<file path="src/rtl/uart_pkg.sv">
// Shared types and timing helpers for the stdout UART transmit path.
package uart_pkg;

    typedef enum logic [1:0] {IDLE, START, DATA, STOP} tx_state_t;

    localparam int FRAME_BITS = 10;
    localparam int DATA_BITS  = 8;

    function automatic int clks_per_bit(input int clk_hz, input int baud);
        return clk_hz / baud;
    endfunction

endpackage

</file>
<file path="src/rtl/stdout_uart_tx_if.sv">
// Byte-write port and status/serial outputs of the stdout UART transmitter.
interface stdout_uart_tx_if;
    logic       wr_en;
    logic [7:0] wr_data;
    logic       full;
    logic       empty;
    logic       busy;
    logic       overflow;
    logic       tx;

    modport master (output wr_en, wr_data, input full, empty, busy, overflow, tx);
    modport slave  (input wr_en, wr_data, output full, empty, busy, overflow, tx);
endinterface

</file>
<file path="src/rtl/uart_tx_serializer.sv">
// 8N1 serialiser: FSM, baud counter and shift register. tx/busy are registered,
// so they follow the state register by one cycle.
module uart_tx_serializer
    import uart_pkg::*;
#(
    parameter int CLKS_PER_BIT = 868
) (
    input  logic       clk,
    input  logic       reset,
    input  logic       start,
    input  logic [7:0] data,
    output logic       tx,
    output logic       busy,
    output logic       ready_for_next
);

    localparam int CNT_W = (CLKS_PER_BIT > 1) ? $clog2(CLKS_PER_BIT) : 1;
    localparam logic [CNT_W-1:0] CNT_LAST = CNT_W'(CLKS_PER_BIT - 1);
    localparam logic [2:0] LAST_BIT = 3'(DATA_BITS - 1);

    tx_state_t        state_q, state_d;
    logic [CNT_W-1:0] cnt_q, cnt_d;
    logic [2:0]       bit_idx_q, bit_idx_d;
    logic [7:0]       shift_q, shift_d;
    logic             tx_q, tx_d;
    logic             busy_q, busy_d;
    logic             bit_end;

    assign bit_end = (cnt_q == CNT_LAST);

    always_comb begin
        state_d        = state_q;
        cnt_d          = bit_end ? '0 : cnt_q + 1'b1;
        bit_idx_d      = bit_idx_q;
        shift_d        = shift_q;
        ready_for_next = 1'b0;
        case (state_q)
            IDLE: begin
                cnt_d          = '0;
                ready_for_next = 1'b1;
                if (start) begin
                    shift_d = data;
                    state_d = START;
                end
            end
            START: begin
                if (bit_end) begin
                    state_d   = DATA;
                    bit_idx_d = '0;
                end
            end
            DATA: begin
                if (bit_end) begin
                    shift_d   = {1'b0, shift_q[7:1]};
                    bit_idx_d = bit_idx_q + 1'b1;
                    if (bit_idx_q == LAST_BIT) state_d = STOP;
                end
            end
            STOP: begin
                // Chaining straight into START keeps back-to-back frames gapless.
                if (bit_end) begin
                    ready_for_next = 1'b1;
                    if (start) begin
                        shift_d = data;
                        state_d = START;
                    end else begin
                        state_d = IDLE;
                    end
                end
            end
            default: state_d = IDLE;
        endcase

        tx_d   = (state_q == START) ? 1'b0 :
                 (state_q == DATA)  ? shift_q[0] : 1'b1;
        busy_d = (state_q != IDLE);
    end

    always_ff @(posedge clk or negedge reset) begin
        if (!reset) begin
            state_q   <= IDLE;
            cnt_q     <= '0;
            bit_idx_q <= '0;
            tx_q      <= 1'b1;
            busy_q    <= 1'b0;
        end else begin
            state_q   <= state_d;
            cnt_q     <= cnt_d;
            bit_idx_q <= bit_idx_d;
            tx_q      <= tx_d;
            busy_q    <= busy_d;
        end
    end

    always_ff @(posedge clk) begin
        shift_q <= shift_d;
    end

    assign tx   = tx_q;
    assign busy = busy_q;

endmodule

</file>
<file path="src/rtl/stdout_uart_tx.sv">
// stdout UART transmitter: byte FIFO feeding an 8N1 serialiser on RsTx, with a
// sticky overflow flag for writes dropped while the FIFO is full.
module stdout_uart_tx
    import uart_pkg::*;
#(
    parameter int CLK_HZ     = 100000000,
    parameter int BAUD       = 115200,
    parameter int FIFO_DEPTH = 16
) (
    input logic             clk,
    input logic             reset,
    stdout_uart_tx_if.slave bus
);

    localparam int CLKS_PER_BIT = clks_per_bit(CLK_HZ, BAUD);
    localparam int PTR_W = $clog2(FIFO_DEPTH);
    localparam logic [PTR_W:0] DEPTH_CNT = (PTR_W + 1)'(FIFO_DEPTH);

    logic [7:0]       mem_q [FIFO_DEPTH];
    logic [PTR_W-1:0] wr_ptr_q, wr_ptr_d;
    logic [PTR_W-1:0] rd_ptr_q, rd_ptr_d;
    logic [PTR_W:0]   count_q, count_d;
    logic             overflow_q, overflow_d;
    logic             full, empty, wr_ok, pop, ready_for_next;

    assign full  = (count_q == DEPTH_CNT);
    assign empty = (count_q == '0);
    // full is taken from the registered count, so a same-cycle pop never frees room.
    assign wr_ok = bus.wr_en & ~full;
    assign pop   = ready_for_next & ~empty;

    always_comb begin
        wr_ptr_d   = wr_ptr_q;
        rd_ptr_d   = rd_ptr_q;
        count_d    = count_q;
        overflow_d = overflow_q | (bus.wr_en & full);
        if (wr_ok) wr_ptr_d = wr_ptr_q + 1'b1;
        if (pop)   rd_ptr_d = rd_ptr_q + 1'b1;
        case ({wr_ok, pop})
            2'b10:   count_d = count_q + 1'b1;
            2'b01:   count_d = count_q - 1'b1;
            default: count_d = count_q;
        endcase
    end

    always_ff @(posedge clk or negedge reset) begin
        if (!reset) begin
            wr_ptr_q   <= '0;
            rd_ptr_q   <= '0;
            count_q    <= '0;
            overflow_q <= 1'b0;
        end else begin
            wr_ptr_q   <= wr_ptr_d;
            rd_ptr_q   <= rd_ptr_d;
            count_q    <= count_d;
            overflow_q <= overflow_d;
        end
    end

    always_ff @(posedge clk) begin
        if (wr_ok) mem_q[wr_ptr_q] <= bus.wr_data;
    end

    uart_tx_serializer #(
        .CLKS_PER_BIT(CLKS_PER_BIT)
    ) u_ser (
        .clk            (clk),
        .reset          (reset),
        .start          (~empty),
        .data           (mem_q[rd_ptr_q]),
        .tx             (bus.tx),
        .busy           (bus.busy),
        .ready_for_next (ready_for_next)
    );

    assign bus.full     = full;
    assign bus.empty    = empty;
    assign bus.overflow = overflow_q;

endmodule

</file>
<file path="src/flat_wrapper.sv">
// flat-port wrapper written by rule: the top's interface ports become plain ports
module stdout_uart_tx_flat import uart_pkg::*;
#(
    parameter int CLK_HZ     = 100000000,
    parameter int BAUD       = 115200,
    parameter int FIFO_DEPTH = 16
)
  (clk, reset, bus_wr_en, bus_wr_data, bus_full, bus_empty, bus_busy, bus_overflow, bus_tx);
  stdout_uart_tx_if bus_i ();
  input logic clk;
  input logic reset;
  input wire logic [$bits(bus_i.wr_en)-1:0] bus_wr_en;
  input wire logic [$bits(bus_i.wr_data)-1:0] bus_wr_data;
  output wire logic [$bits(bus_i.full)-1:0] bus_full;
  output wire logic [$bits(bus_i.empty)-1:0] bus_empty;
  output wire logic [$bits(bus_i.busy)-1:0] bus_busy;
  output wire logic [$bits(bus_i.overflow)-1:0] bus_overflow;
  output wire logic [$bits(bus_i.tx)-1:0] bus_tx;
  assign bus_i.wr_en = bus_wr_en;
  assign bus_i.wr_data = bus_wr_data;
  assign bus_full = bus_i.full;
  assign bus_empty = bus_i.empty;
  assign bus_busy = bus_i.busy;
  assign bus_overflow = bus_i.overflow;
  assign bus_tx = bus_i.tx;
  stdout_uart_tx #(.CLK_HZ(CLK_HZ), .BAUD(BAUD), .FIFO_DEPTH(FIFO_DEPTH)) u_core (.clk(clk), .reset(reset), .bus(bus_i));
endmodule
</file>
<file path="config.mk">
export PLATFORM = ihp-sg13g2
export DESIGN_NAME = stdout_uart_tx_flat
export DESIGN_NICKNAME = d
export VERILOG_FILES = /design/src/rtl/uart_pkg.sv /design/src/rtl/stdout_uart_tx_if.sv /design/src/rtl/uart_tx_serializer.sv /design/src/rtl/stdout_uart_tx.sv /design/src/flat_wrapper.sv
export SDC_FILE = /design/constraint.sdc
export NUM_CORES = 1
export LEC_CHECK = 0
export ABC_AREA = 1
export BUFFER_PORTS_ARGS = -buffer_cell sg13g2_buf_2
export CAP_MARGIN = 20
export CORE_MARGIN = 35
export CORE_UTILIZATION = 35
export CTS_CLUSTER_SIZE = 7
export DETAILED_ROUTE_END_ITERATION = 10
export PLACE_DENSITY = 0.51
export SYNTH_ARGS = -nofsm -noshare
export SYNTH_HDL_FRONTEND = slang
export SYNTH_SLANG_ARGS = --single-unit
</file>
<file path="constraint.sdc">
create_clock -name clk -period 2.5 [get_ports clk]
set_input_delay 0.125 -clock clk [delete_from_list [all_inputs] [get_ports clk]]
set_output_delay 0.125 -clock clk [all_outputs]
set_load 0.1 [all_outputs]
</file>
==> summary.md, run 1 <==
| Metric | Value |
|---|---|
| Outcome | finished with violations |
| Failing checks | max-fanout violations |
| Top_reg_cell synth | dfrbpq_1 |
| CP max stage cell | nor2_1 |
| CP max stage delay | 0.24 ns |
| P_leak | 1481 nW |
| Power, Total | 9.502 mW |
| Layout area overhead | 21.25% |
| Min cycle time layout | 1.807 ns |
| # DRC | 0 |
| Cell mode on critical path | buf_1 |
| GPL Wtd Cong | 0.4841 |
| MaxCap Viol Count | 0 |
| Setup_tns | 0 ns |
| Hold Path Class | input pin to register |
| CTS Root Cell | buf_8 |
| TritonCTS clock tree | done |
| Num CTS Buffers | 49 |
| Peak VDD IR | 0.01094 V |
| Worst hold margin | 0.03559 ns |
| Floorplan core area | 39530 sq um |
| Die Wd | 271.5 um |
| Ant. Diodes | 0 |
| Synth top cells by count | nand2_1 (180), dfrbpq_1 (167), o21ai_1 (149) |
| Share of post-route cells with drive strength above 1 | 7.801% |
| Site row count | 52 |
| WP data arrival | 2.05 ns |
| Final std cells w/o fill | 1128 |
| Post-synth top area share | 57.58% |
| Crit path cell chain | buf_1, nor2_1, buf_1, buf_1, buf_1, a21oi_1, nand3_1, a21o_1, nand3_1, a22oi_1 |
| Final slew viol count | 0 |
| Post-DP HPWL | 21.87 mm |
| Placed Cells | 1064 |
| Mean post-synth cell area | 16.20 sq um |
| GRT Total Usage | 5.306% |
| Die area | 73700 sq um |
| CTS sink cnt | 167 |
| RSZ-0062 raised after global routing | false |
| Final Hold Fails | 0 |
| Max-fanout violation count | 1 |
| Critical setup path kind | register to register |
| Largest net degree at the start of global routing | 17 |
| Port-buffer cells | 15 |
| Yosys Warn Count | 1 |
| FF+latch count, synth | 167 |
| Die Y | 271.5 um |
| Sequential cell area fraction in the yosys report | 57.58% |
| DR vias/cell | 5.670 |
| Worst path buffer plus inverter count | 4 |
| FMAX | 553.3 MHz |
| H-tree levels | 5 |
| DRT Pass-1 Iters | 4 |
| Final setup fails | 0 |
| First-pass GRT wire length | 44.58 mm |
| Antenna violations before repair | 0 |
| Drt first-iter violations | 293 |
| Syn Std Cell Area | 14210 sq um |
| Startpoint types | register |
| Delay-heaviest family, CP | buffers and inverters |
| Via count | 6396 |
| Crit Path Max Fanout | 8 |
| Largest cells by area after synthesis | dfrbpq_1 (58%), o21ai_1 (9.5%), nand2_1 (9.2%) |
| Worst Max-Slew Pin Slew | 0.4328 ns |
| Initial Util | 35.94% |
| Synth area leader | dfrbpq_1 |
| Worst-path clk slew | 0.03 ns |
| PwrDens | 551.6 nW/um^2 |
| Number of global-route vias before repair | 6617 |
| Count leader, synth | nand2_1 |
| Critical Path RT | 2.74 ns |
| I/O pins | 16 |
| Worst skew pair latency | 0.38 ns |
| Total gr overflow | 0 |
| Synth unique cells | 30 |
| Post_cts resized | 0 |
| Fin nets | 1134 |
| Crit share post-route | 72.29% |
| Final Skew | 0.008190 ns |
| Mapped Cells | 877 |
| WL final | 29.07 mm |
| Setup bufs post-CTS | 0 |
| Final ANT Viol Nets | 0 |
| CTS Buffer Depth | 3 |
| Max-slew headroom | 82.74% |
| Worst Setup End Kind | register |
| DR WL/cell | 25.77 um |
| Well Taps | 0 |
worst register-to-register path: stages (launching register included):
cell,delay (ns)
dfrbpq_1,0.22
buf_1,0.16
nor2_1,0.24
buf_1,0.24
buf_1,0.12
buf_1,0.19
a21oi_1,0.11
nand3_1,0.10
a21o_1,0.12
nand3_1,0.09
a22oi_1,0.08
routing by layer:
metal	global-route usage, %	wire length (um)
Metal2	12.27	15040
Metal3	9.203	13650
Metal4	0.03473	371
Metal5	0	0
where the power goes:
part | internal (mW) | switching [mW] | total (mW)
combinational | 0.568 | 0.773 | 1.34
clock | 1.91 | 0.903 | 2.81
sequential | 4.97 | 0.380 | 5.35
total | 7.45 | 2.06 | 9.50
worst paths after layout:
path                       slack, ns             startpoint  depth (start not counted)                      end
setup / recovery                0.69     u_core.rd_ptr_q[0]                         10  u_core.u_ser.shift_q[5]
setup reg to reg                0.69     u_core.rd_ptr_q[0]                         10  u_core.u_ser.shift_q[5]
max in group asynchronous       1.64                  reset                          4       u_core.rd_ptr_q[0]
min in group asynchronous       0.32                  reset                          2        u_core.count_q[1]
hold / removal                  0.04         bus_wr_data[7]                          3       u_core.mem_q[8][7]
hold reg to reg                 0.28  u_core.u_ser.cnt_q[0]                          1    u_core.u_ser.cnt_q[0]
cell type report:
class / instances / area (sq um)
flip-flops and latches: 167 / 8181
fillers: 2437 / 22300
clock inverters: 7 / 38.10
tie cells: 136 / 987.0
clock buffers: 49 / 1504
multi-input cells: 601 / 5298
repair buffers: 111 / 905.4
inverters: 57 / 313.9
placed cells by master (no fill, tap or decap):
cell type / count
nand2_1: 180
dfrbpq_1: 167
o21ai_1: 149
tiehi: 136
buf_1: 88
inv_1: 62
nand3_1: 58
a21oi_1: 52
nand2b_1: 47
buf_8: 33
nor2_1: 27
a22oi_1: 26
buf_16: 16
buf_2: 15
nor3_1: 13
dlygate4sd3_1: 8
nand2_2: 7
nor2_2: 6
xnor2_1: 6
nor3_2: 5
or3_1: 5
nor2b_1: 4
a21o_1: 4
nor2b_2: 3
inv_2: 2
nand3b_1: 2
xor2_1: 2
a221oi_1: 2
nand4_1: 1
nor4_1: 1
a21oi_2: 1
sequential cells by signal, indices dropped and copies added, names as in the netlist:
register,flops
u_core.bus.overflow,1
u_core.count_q,5
u_core.mem_q,128
u_core.rd_ptr_q,4
u_core.u_ser.bit_idx_q,3
u_core.u_ser.busy,1
u_core.u_ser.cnt_q,10
u_core.u_ser.shift_q,8
u_core.u_ser.state_q,2
u_core.u_ser.tx,1
u_core.wr_ptr_q,4
cell families (layout without fill, tap and decap cells):
logic type | count (synthesis) | count (layout) | synth area share (%)
flops | 167 | 167 | 57.58
simple gates | 359 | 359 | 20.98
compound gates | 234 | 234 | 15.48
xor+xnor | 8 | 8 | 0.8173
other cells | 1 | 136 | 0.05108
buf+inv | 108 | 224 | 5.083
per-stage QoR:
stage	worst slack (ns)	area, sq um	utilization (%)
final	0.6928	17230	43.58
after global routing	0.5407	17230	43.58
after CTS	0.7352	17230	43.58
after detailed placement	0.7369	15550	39.35
after global placement	0.7735	15550	39.35
after floorplan	1.115	15190	-
repair_timing:
item / CTS / global route
hold buffers: 8 / 0
endpoints found under the setup margin: 0 / 0
endpoints found under the hold margin: 13 / 0
Note: power is estimated with default switching activity, not from simulation.
==> run 2: changes to the inputs <==
--- a/config.mk
+++ b/config.mk
@@ -5,7 +5,7 @@
 export SDC_FILE = /design/constraint.sdc
 export NUM_CORES = 1
 export LEC_CHECK = 0
-export ABC_AREA = 1
+export ABC_AREA = 0
 export BUFFER_PORTS_ARGS = -buffer_cell sg13g2_buf_2
 export CAP_MARGIN = 20
 export CORE_MARGIN = 35
==> constraint.sdc (replaced) <==
create_clock -name clk -period 1.7 [get_ports clk]
set_input_delay 0.085 -clock clk [delete_from_list [all_inputs] [get_ports clk]]
set_output_delay 0.085 -clock clk [all_outputs]
set_load 0.1 [all_outputs]
==> run 2 against run 1 <==
Clock-buffer cell count unchanged. Total power is 51% higher. Non-clock buffer count fell by 17. Worst hold slack improved by 0.030 ns. Utilization fell by 1.1 points. Design area grew 0.82%. First-iteration DRC count is 35% lower. The run still ends with max-fanout violations unresolved. Die area increased by 2.2%. Highest routed layer unchanged. Via count down 20%. Sequential power is 49% higher. Combinational power is 71% higher.
==> summary.md, run 2 <==
| Metric | Value |
|---|---|
| Share of post-route cells with drive strength above 1 | 11.08% (+3.3 points) |
| Post-route design area | 17370 sq um (+0.82%) |
| Mapped Cells | 613 (-30%) |
| Worst-path clk slew | 0.03 ns (about the same) |
| Crit share post-route | 92.19% (+20 points) |
| Ant. Diodes | 0 (unchanged) |
| Startpoint types | register |
| Layout area overhead | 18.70% |
| Outcome | finished with violations |
| CTS sink cnt | 167 (unchanged) |
| Final Hold Fails | 0 (unchanged) |
| Top_reg_cell synth | dfrbpq_1 |
| Final setup fails | 0 (unchanged) |
| CP max stage cell | nand3_1 |
| Hold Path Class | input pin to register |
| Post-synth top area share | 55.91% (-1.7 points) |
| Min cycle time layout | 1.567 ns (-0.2399 ns) |
| Metal4 Routed Length | 132 um (-64%) |
| Pre-CTS setup slack | -0.06425 ns (-0.8012 ns) |
| Mean post-synth cell area | 23.87 sq um (+47%) |
| Synth unique cells | 34 (+13%) |
| Crit path to | u_core.mem_q[11][7] |
| Max-slew headroom | 76.18% (-6.6 points) |
| Max reg flops | 128 (unchanged) |
| Peak VDD IR | 0.005256 V (-52%) |
| Critical setup path kind | register to register |
| Synth area leader | dfrbpq_1 |
| Port-buffer cells | 15 (unchanged) |
| CP max stage delay | 0.29 ns (+0.05 ns) |
| I/O pins | 16 (unchanged) |
| FF+latch count, synth | 167 (unchanged) |
| Highest Signal Layer | Metal4 |
| TritonCTS clock tree | done |
| FF-to-FF Start | u_core.count_q[3] |
| Failing checks | max-fanout violations |
| CTS Root Cell | buf_8 |
| Final ANT Viol Nets | 0 (unchanged) |
| Initial Util | 35.80% (-0.14 points) |
| GPL Wtd Cong | 0.4692 (-3.1%) |
| Final Skew | 0.007184 ns (-0.001006 ns) |
| Power, Total | 14.38 mW (+51%) |
| Fin nets | 845 (-25%) |
| # DRC | 0 (unchanged) |
| Placed cell areas | 15640 sq um (+0.54%) |
| Worst hold path depth | 3 (unchanged) |
| FMAX | 638.1 MHz (+15%) |
| CTS Buffer Depth | 3 (unchanged) |
| DR WL/cell | 30.07 um (+17%) |
| GRT Total Usage | 4.465% (-0.84 points) |
| Reg-to-Reg End | u_core.mem_q[11][7] |
| Worst R2R Path Depth | 8 (-2) |
| Floorplan core area | 40870 sq um (+3.4%) |
| Largest net degree at the start of global routing | 17 (unchanged) |
| Biggest regs | u_core.mem_q: 128 flops, u_core.u_ser.cnt_q: 10 flops, u_core.u_ser.shift_q: 8 flops |
| Drt first-iter violations | 191 (-35%) |
| Top reg by flops | u_core.mem_q |
| Num CTS Buffers | 49 (unchanged) |
| Crit path cell chain | buf_1, nor4_2, a21oi_2, nand3_1, nor3_2, buf_2, buf_1, mux2_1 |
| Die Wd | 274.5 um (+1.1%) |
| Worst setup startpoint | u_core.count_q[3] |
| Final std cells w/o fill | 839 (-26%) |
| R2R Setup Slk | 0.13 ns (-0.56 ns) |
| P_leak | 1577 nW (+6.5%) |
| MaxCap Viol Count | 0 (unchanged) |
| Worst setup margin | 0.1327 ns (-0.5601 ns) |
| Site row count | 53 (+1.9%) |
| Synth top cells by count | dfrbpq_1 (167), mux2_1 (143), nor2_1 (36) |
| PwrDens | 827.7 nW/um^2 (+50%) |
| Total gr overflow | 0 (unchanged) |
| WP data arrival | 1.82 ns (-0.23 ns) |
| Yosys Warn Count | 1 (unchanged) |
| Sequential cell area fraction in the yosys report | 55.91% (-1.7 points) |
| Most frequent cells in the layout | dfrbpq_1 (167), mux2_1 (143), tiehi (136), buf_1 (55), buf_8 (37) |
| Die area | 75330 sq um (+2.2%) |
| Final slew viol count | 0 (unchanged) |
| Leading cell type in the layout, fill and taps excluded | dfrbpq_1 |
| DRT Pass-1 Iters | 4 (unchanged) |
| Largest cells by area after synthesis | dfrbpq_1 (56%), mux2_1 (18%), mux4_1 (7.6%) |
| Count leader, synth | dfrbpq_1 |
| Worst skew pair latency | 0.37 ns (about the same) |
| Worst Max-Slew Pin Slew | 0.5973 ns (+0.1645 ns) |
| Via count | 5108 (-20%) |
| Worst Setup End Kind | register |
| WL final | 25.23 mm (-13%) |
| Placed Cells | 773 (-27%) |
| Max-fanout violation count | 1 (unchanged) |
| Die Y | 274.5 um (+1.1%) |
| DR vias/cell | 6.088 (+7.4%) |
| H-tree levels | 5 (unchanged) |
| WL Metal2 | 13.00 mm (-14%) |
| RSZ-0062 raised after global routing | false |
| First-pass GRT wire length | 39.29 mm (-12%) |
| Critical Path RT | 1.95 ns (-0.79 ns) |
| Syn Std Cell Area | 14630 sq um (+3.0%) |
| Crit Path Max Fanout | 6 (-2) |
| Post-DP HPWL | 18.78 mm (-14%) |
| Number of global-route vias before repair | 5623 (-15%) |
| Well Taps | 0 (unchanged) |
| Cell mode on critical path | buf_1 |
| DR WL Metal3 | 12.09 mm (-11%) |
| Antenna violations before repair | 0 (unchanged) |
[run 2: cell families after synthesis]
logic type	Yosys count	synth area share, %
multiplexers	172	25.28
flip-flops	167	55.91
AND/OR/NAND/NOR	114	7.006
buffers and inverters	80	5.530
AO/OA/AOI/OAI	61	4.434
XOR/XNOR	18	1.786
other	1	0.04960
[run 2: area by class of cell]
type | count | area (sq um)
tie | 136 | 987.0
clock inverter | 7 | 38.10
inverter | 21 | 117.9
sequential | 167 | 8181
multi-input combinational | 365 | 5661
fill | 2420 | 23500
timing repair buffer | 94 | 880.0
clock buffer | 49 | 1504
[run 2: worst max-delay path, delay by kind of cell, from the launching register on]
| kind | cells | cell delay [ns] |
|---|---|---|
| AND/OR/NAND/NOR | 3 | 0.60 |
| AO/OA/AOI/OAI | 1 | 0.13 |
| buffers and inverters | 3 | 0.36 |
| flip-flops | 1 | 0.18 |
| multiplexers | 1 | 0.17 |
[run 2: worst min-delay path by stage]
| stage | startpoint | to |
|---|---|---|
| 6_report | bus_wr_en | u_core.bus.overflow |
| 5_1_grt | bus_wr_en | u_core.bus.overflow |
| 4_1_cts | bus_wr_en | u_core.bus.overflow |
| 3_5_place_dp | u_core.bus.overflow | u_core.bus.overflow |
| 3_3_place_gp | u_core.bus.overflow | u_core.bus.overflow |
| 2_1_floorplan | reset | u_core.bus.overflow |
[run 2: what timing repair did]
| item | in CTS | in global routing |
|---|---|---|
| setup endpoints to repair | 17 | 34 |
| endpoints found under the hold margin | 21 | 0 |
| hold buffers | 8 | 0 |
| setup buffers | 0 | 2 |
| gates resized for setup | 3 | 5 |
| pin swaps | 0 | 2 |
[run 2: layer usage]
| metal | vias up | GRT usage (%) |
|---|---|---|
| Metal5 | - | 0 |
| Metal4 | 0 | 0 |
| Metal1 | 2656 | - |
| Metal3 | 36 | 7.860 |
| Metal2 | 2416 | 10.20 |
[run 2: metrics by stage]
stage                     TNS (ns)  util, %  hold slack (ns)
after floorplan                  0        -           0.1820
after global placement     -0.3112    38.26           0.2737
after detailed placement   -0.4195    38.26           0.2761
after CTS                        0    42.42          0.03532
after global routing             0    42.50          0.05223
final                            0    42.50          0.06537
[run 2: power breakdown]
group	internal, mW	total, mW	switching, mW
Combinational	1.38	2.29	0.910
Sequential	7.47	7.99	0.516
Clock	2.80	4.10	1.30
Total	11.6	14.4	2.73
==> run 3: changes to the inputs <==
--- a/config.mk
+++ b/config.mk
@@ -12,6 +12,7 @@
 export CORE_UTILIZATION = 35
 export CTS_CLUSTER_SIZE = 7
 export DETAILED_ROUTE_END_ITERATION = 10
+export GPL_TIMING_DRIVEN = 0
 export PLACE_DENSITY = 0.51
 export SYNTH_ARGS = -nofsm -noshare
 export SYNTH_HDL_FRONTEND = slang
==> constraint.sdc (replaced) <==
create_clock -name clk -period 1.7 [get_ports clk]
set_input_delay 0.17 -clock clk [delete_from_list [all_inputs] [get_ports clk]]
set_output_delay 0.17 -clock clk [all_outputs]
set_load 0.1 [all_outputs]
==> run 3 against run 2 <==
The flow still finishes with violations (max-fanout violations). Maximum frequency fell by 2.1%. First-iteration DRC count rose by 35%. Utilization rose by 0.41 points. Sequential share of layout area fell by 0.45 points. Combinational power barely moved. Clock power barely moved. Global-route usage rose by 0.63 points. Total power rose by 0.31%. Critical path depth rose by 3. Via count fell by 1.0%. Design area rose by 0.96%. Non-clock buffer count rose by 4.
==> summary.md, run 3 (synthesis results as in run 2) <==
| Metric | Value |
|---|---|
| Outcome | finished with violations |
| Failing checks | max-fanout violations |
| PwrDens | 822.3 nW/um^2 (-0.65%) |
| # DRC | 0 (unchanged) |
| Well Taps | 0 (unchanged) |
| Post-CTS Hold Fix Bufs | 0 (-8) |
| R2R Setup Slk | 0.1 ns (-0.03 ns) |
| Max reg flops | 128 (unchanged) |
| Critical setup path kind | register to register |
| Fin nets | 849 (+0.47%) |
| RSZ-0062 raised after global routing | false |
| Max-slew headroom | 87.36% (+11 points) |
| Via count | 5056 (-1.0%) |
| Drt first-iter violations | 258 (+35%) |
| GRT Total Usage | 5.090% (+0.63 points) |
| Reg-to-Reg End | u_core.mem_q[7][1] |
| Max-fanout violation count | 1 (unchanged) |
| Most frequent cells in the layout | dfrbpq_1 (167), mux2_1 (143), tiehi (136), buf_1 (48), buf_8 (43) |
| P_leak | 1587 nW (+0.63%) |
| MaxCap Viol Count | 0 (unchanged) |
| Site row count | 53 (unchanged) |
| Startpoint types | register |
| Die Y | 274.5 um (unchanged) |
| Peak VDD IR | 0.01291 V (+150%) |
| Worst-path clk slew | 0.03 ns (about the same) |
| Layout area overhead | 19.84% |
| CTS Root Cell | buf_8 |
| Largest net degree at the start of global routing | 17 (unchanged) |
| DRT Pass-1 Iters | 4 (unchanged) |
| FMAX | 624.6 MHz (-2.1%) |
| Crit share post-route | 94.19% (+2.0 points) |
| Worst hold margin | 0.05234 ns (-0.01303 ns) |
| Post-route design area | 17540 sq um (+0.96%) |
| Worst R2R Path Depth | 11 (+3) |
| Die Wd | 274.5 um (unchanged) |
| Num CTS Buffers | 49 (unchanged) |
| Post-DP HPWL | 19.91 mm (+6.0%) |
| Final setup fails | 0 (unchanged) |
| Worst Setup End Kind | register |
| Crit Path Max Fanout | 8 (+2) |
| Crit path cell chain | buf_8, buf_1, nor4_2, buf_2, a21oi_2, nand3_1, buf_2, nor2b_1, buf_4, buf_4, mux2_1 |
| H-tree levels | 5 (unchanged) |
| Placed cell areas | 15870 sq um (+1.5%) |
| DR WL/cell | 34.20 um (+14%) |
| First-pass GRT wire length | 43.11 mm (+9.7%) |
| Worst setup margin | 0.09885 ns (-0.03389 ns) |
| Top reg by flops | u_core.mem_q |
| Fillers | 2325 (-3.9%) |
| Share of post-route cells with drive strength above 1 | 13.40% (+2.3 points) |
| WP data arrival | 1.85 ns (+0.03 ns) |
| GPL Wtd Cong | 0.4691 (about the same) |
| Final ANT Viol Nets | 0 (unchanged) |
| Ant. Diodes | 0 (unchanged) |
| WL final | 28.83 mm (+14%) |
| CP max stage delay | 0.19 ns (-0.10 ns) |
| Pre-CTS setup slack | -0.2269 ns (-0.1626 ns) |
| DR vias/cell | 5.998 (-1.5%) |
| Delay-heaviest family, CP | buffers and inverters |
| Hold wc startpoint | bus_wr_en |
| Total gr overflow | 0 (unchanged) |
| Final Hold Fails | 0 (unchanged) |
| Worst hold path depth | 2 (-1) |
| Worst Max-Slew Pin Slew | 0.3170 ns (-0.2803 ns) |
| Critical Path RT | 1.95 ns (about the same) |
| CTS Buffer Depth | 3 (unchanged) |
| FF-to-FF Start | u_core.count_q[0] |
| CTS sink cnt | 167 (unchanged) |
| TritonCTS clock tree | done |
| Port-buffer cells | 6 (-9) |
| Min cycle time layout | 1.601 ns (+0.03389 ns) |
| Worst skew pair latency | 0.37 ns (about the same) |
| Die area | 75330 sq um (unchanged) |
| Floorplan core area | 40870 sq um (unchanged) |
| Number of global-route vias before repair | 5498 (-2.2%) |
| Biggest regs | u_core.mem_q: 128 flops, u_core.u_ser.cnt_q: 10 flops, u_core.u_ser.shift_q: 8 flops |
| Final slew viol count | 0 (unchanged) |
| Worst hold path endpoint | u_core.bus.overflow |
| Initial Util | 35.80% (unchanged) |
| Antenna violations before repair | 0 (unchanged) |
| Worst path buffer plus inverter count | 6 (+3) |
| Hold Path Class | input pin to register |
| Final Skew | 0.006589 ns (-0.0005948 ns) |
| I/O pins | 16 (unchanged) |
| Leading cell type in the layout, fill and taps excluded | dfrbpq_1 |
| CP max stage cell | mux2_1 |
run 3: changes by cell type in the layout (fill, tap and decap cells not counted), moves of 5 or more:
cell	before	now
buf_4	2	20
dlygate4sd3_1	8	0
buf_1	55	48
buf_8	37	43
buf_2	25	20
run 3: what timing repair did:
action / CTS / global route
resized for setup: 13 / 3
endpoints found under the setup margin: 15 / 14
setup buffers: 2 / 3
pin swaps: 1 / 2
run 3: routing by layer:
layer	part of all wire [%]	vias to the layer above	track usage, %	routed length (um)
Metal5	0	-	0	0
Metal4	0.81	0	0	233
Metal3	44	53	8.114	12600
Metal2	55	2328	12.70	16000
Metal1	-	2675	-	-
run 3: final cells by class:
cell class | instances | area [sq um] | area share, %
multi-input combinational | 365 | 5652 | 32.23
tie | 136 | 987.0 | 5.629
clock buffer | 49 | 1504 | 8.577
timing repair buffer | 39 | 362.9 | 2.069
buffer | 59 | 693.1 | 3.952
sequential | 167 | 8181 | 46.65
clock inverter | 7 | 38.10 | 0.2173
inverter | 21 | 117.9 | 0.6725
run 3: stage by stage:
stage	total power [mW]	util, %	TNS, ns	std cells
6_report	14.42	42.91	0	843
3_5_place_dp	10.36	38.83	-1.319	782
4_1_cts	14.52	42.74	0	840
2_1_floorplan	9.720	-	0	748
3_3_place_gp	10.24	38.34	0	754
5_1_grt	15.00	42.91	0	843
run 3: how the worst max path moves through the flow:
stage / startpoint / cells past startpoint / endpoint
finish: u_core.count_q[0] / 11 / u_core.mem_q[7][1]
floorplan: u_core.count_q[1] / 5 / u_core.count_q[3]
global route: u_core.rd_ptr_q[0] / 8 / u_core.u_ser.shift_q[1]
CTS: u_core.rd_ptr_q[0] / 8 / u_core.u_ser.shift_q[1]
global placement: u_core.rd_ptr_q[3] / 6 / u_core.u_ser.shift_q[1]
detailed placement: u_core.rd_ptr_q[1] / 9 / u_core.u_ser.shift_q[1]
run 3: power breakdown:
part	total (mW)	switching [mW]	internal [mW]
clock network	4.11	1.31	2.80
registers	8.01	0.539	7.47
logic	2.30	0.883	1.42
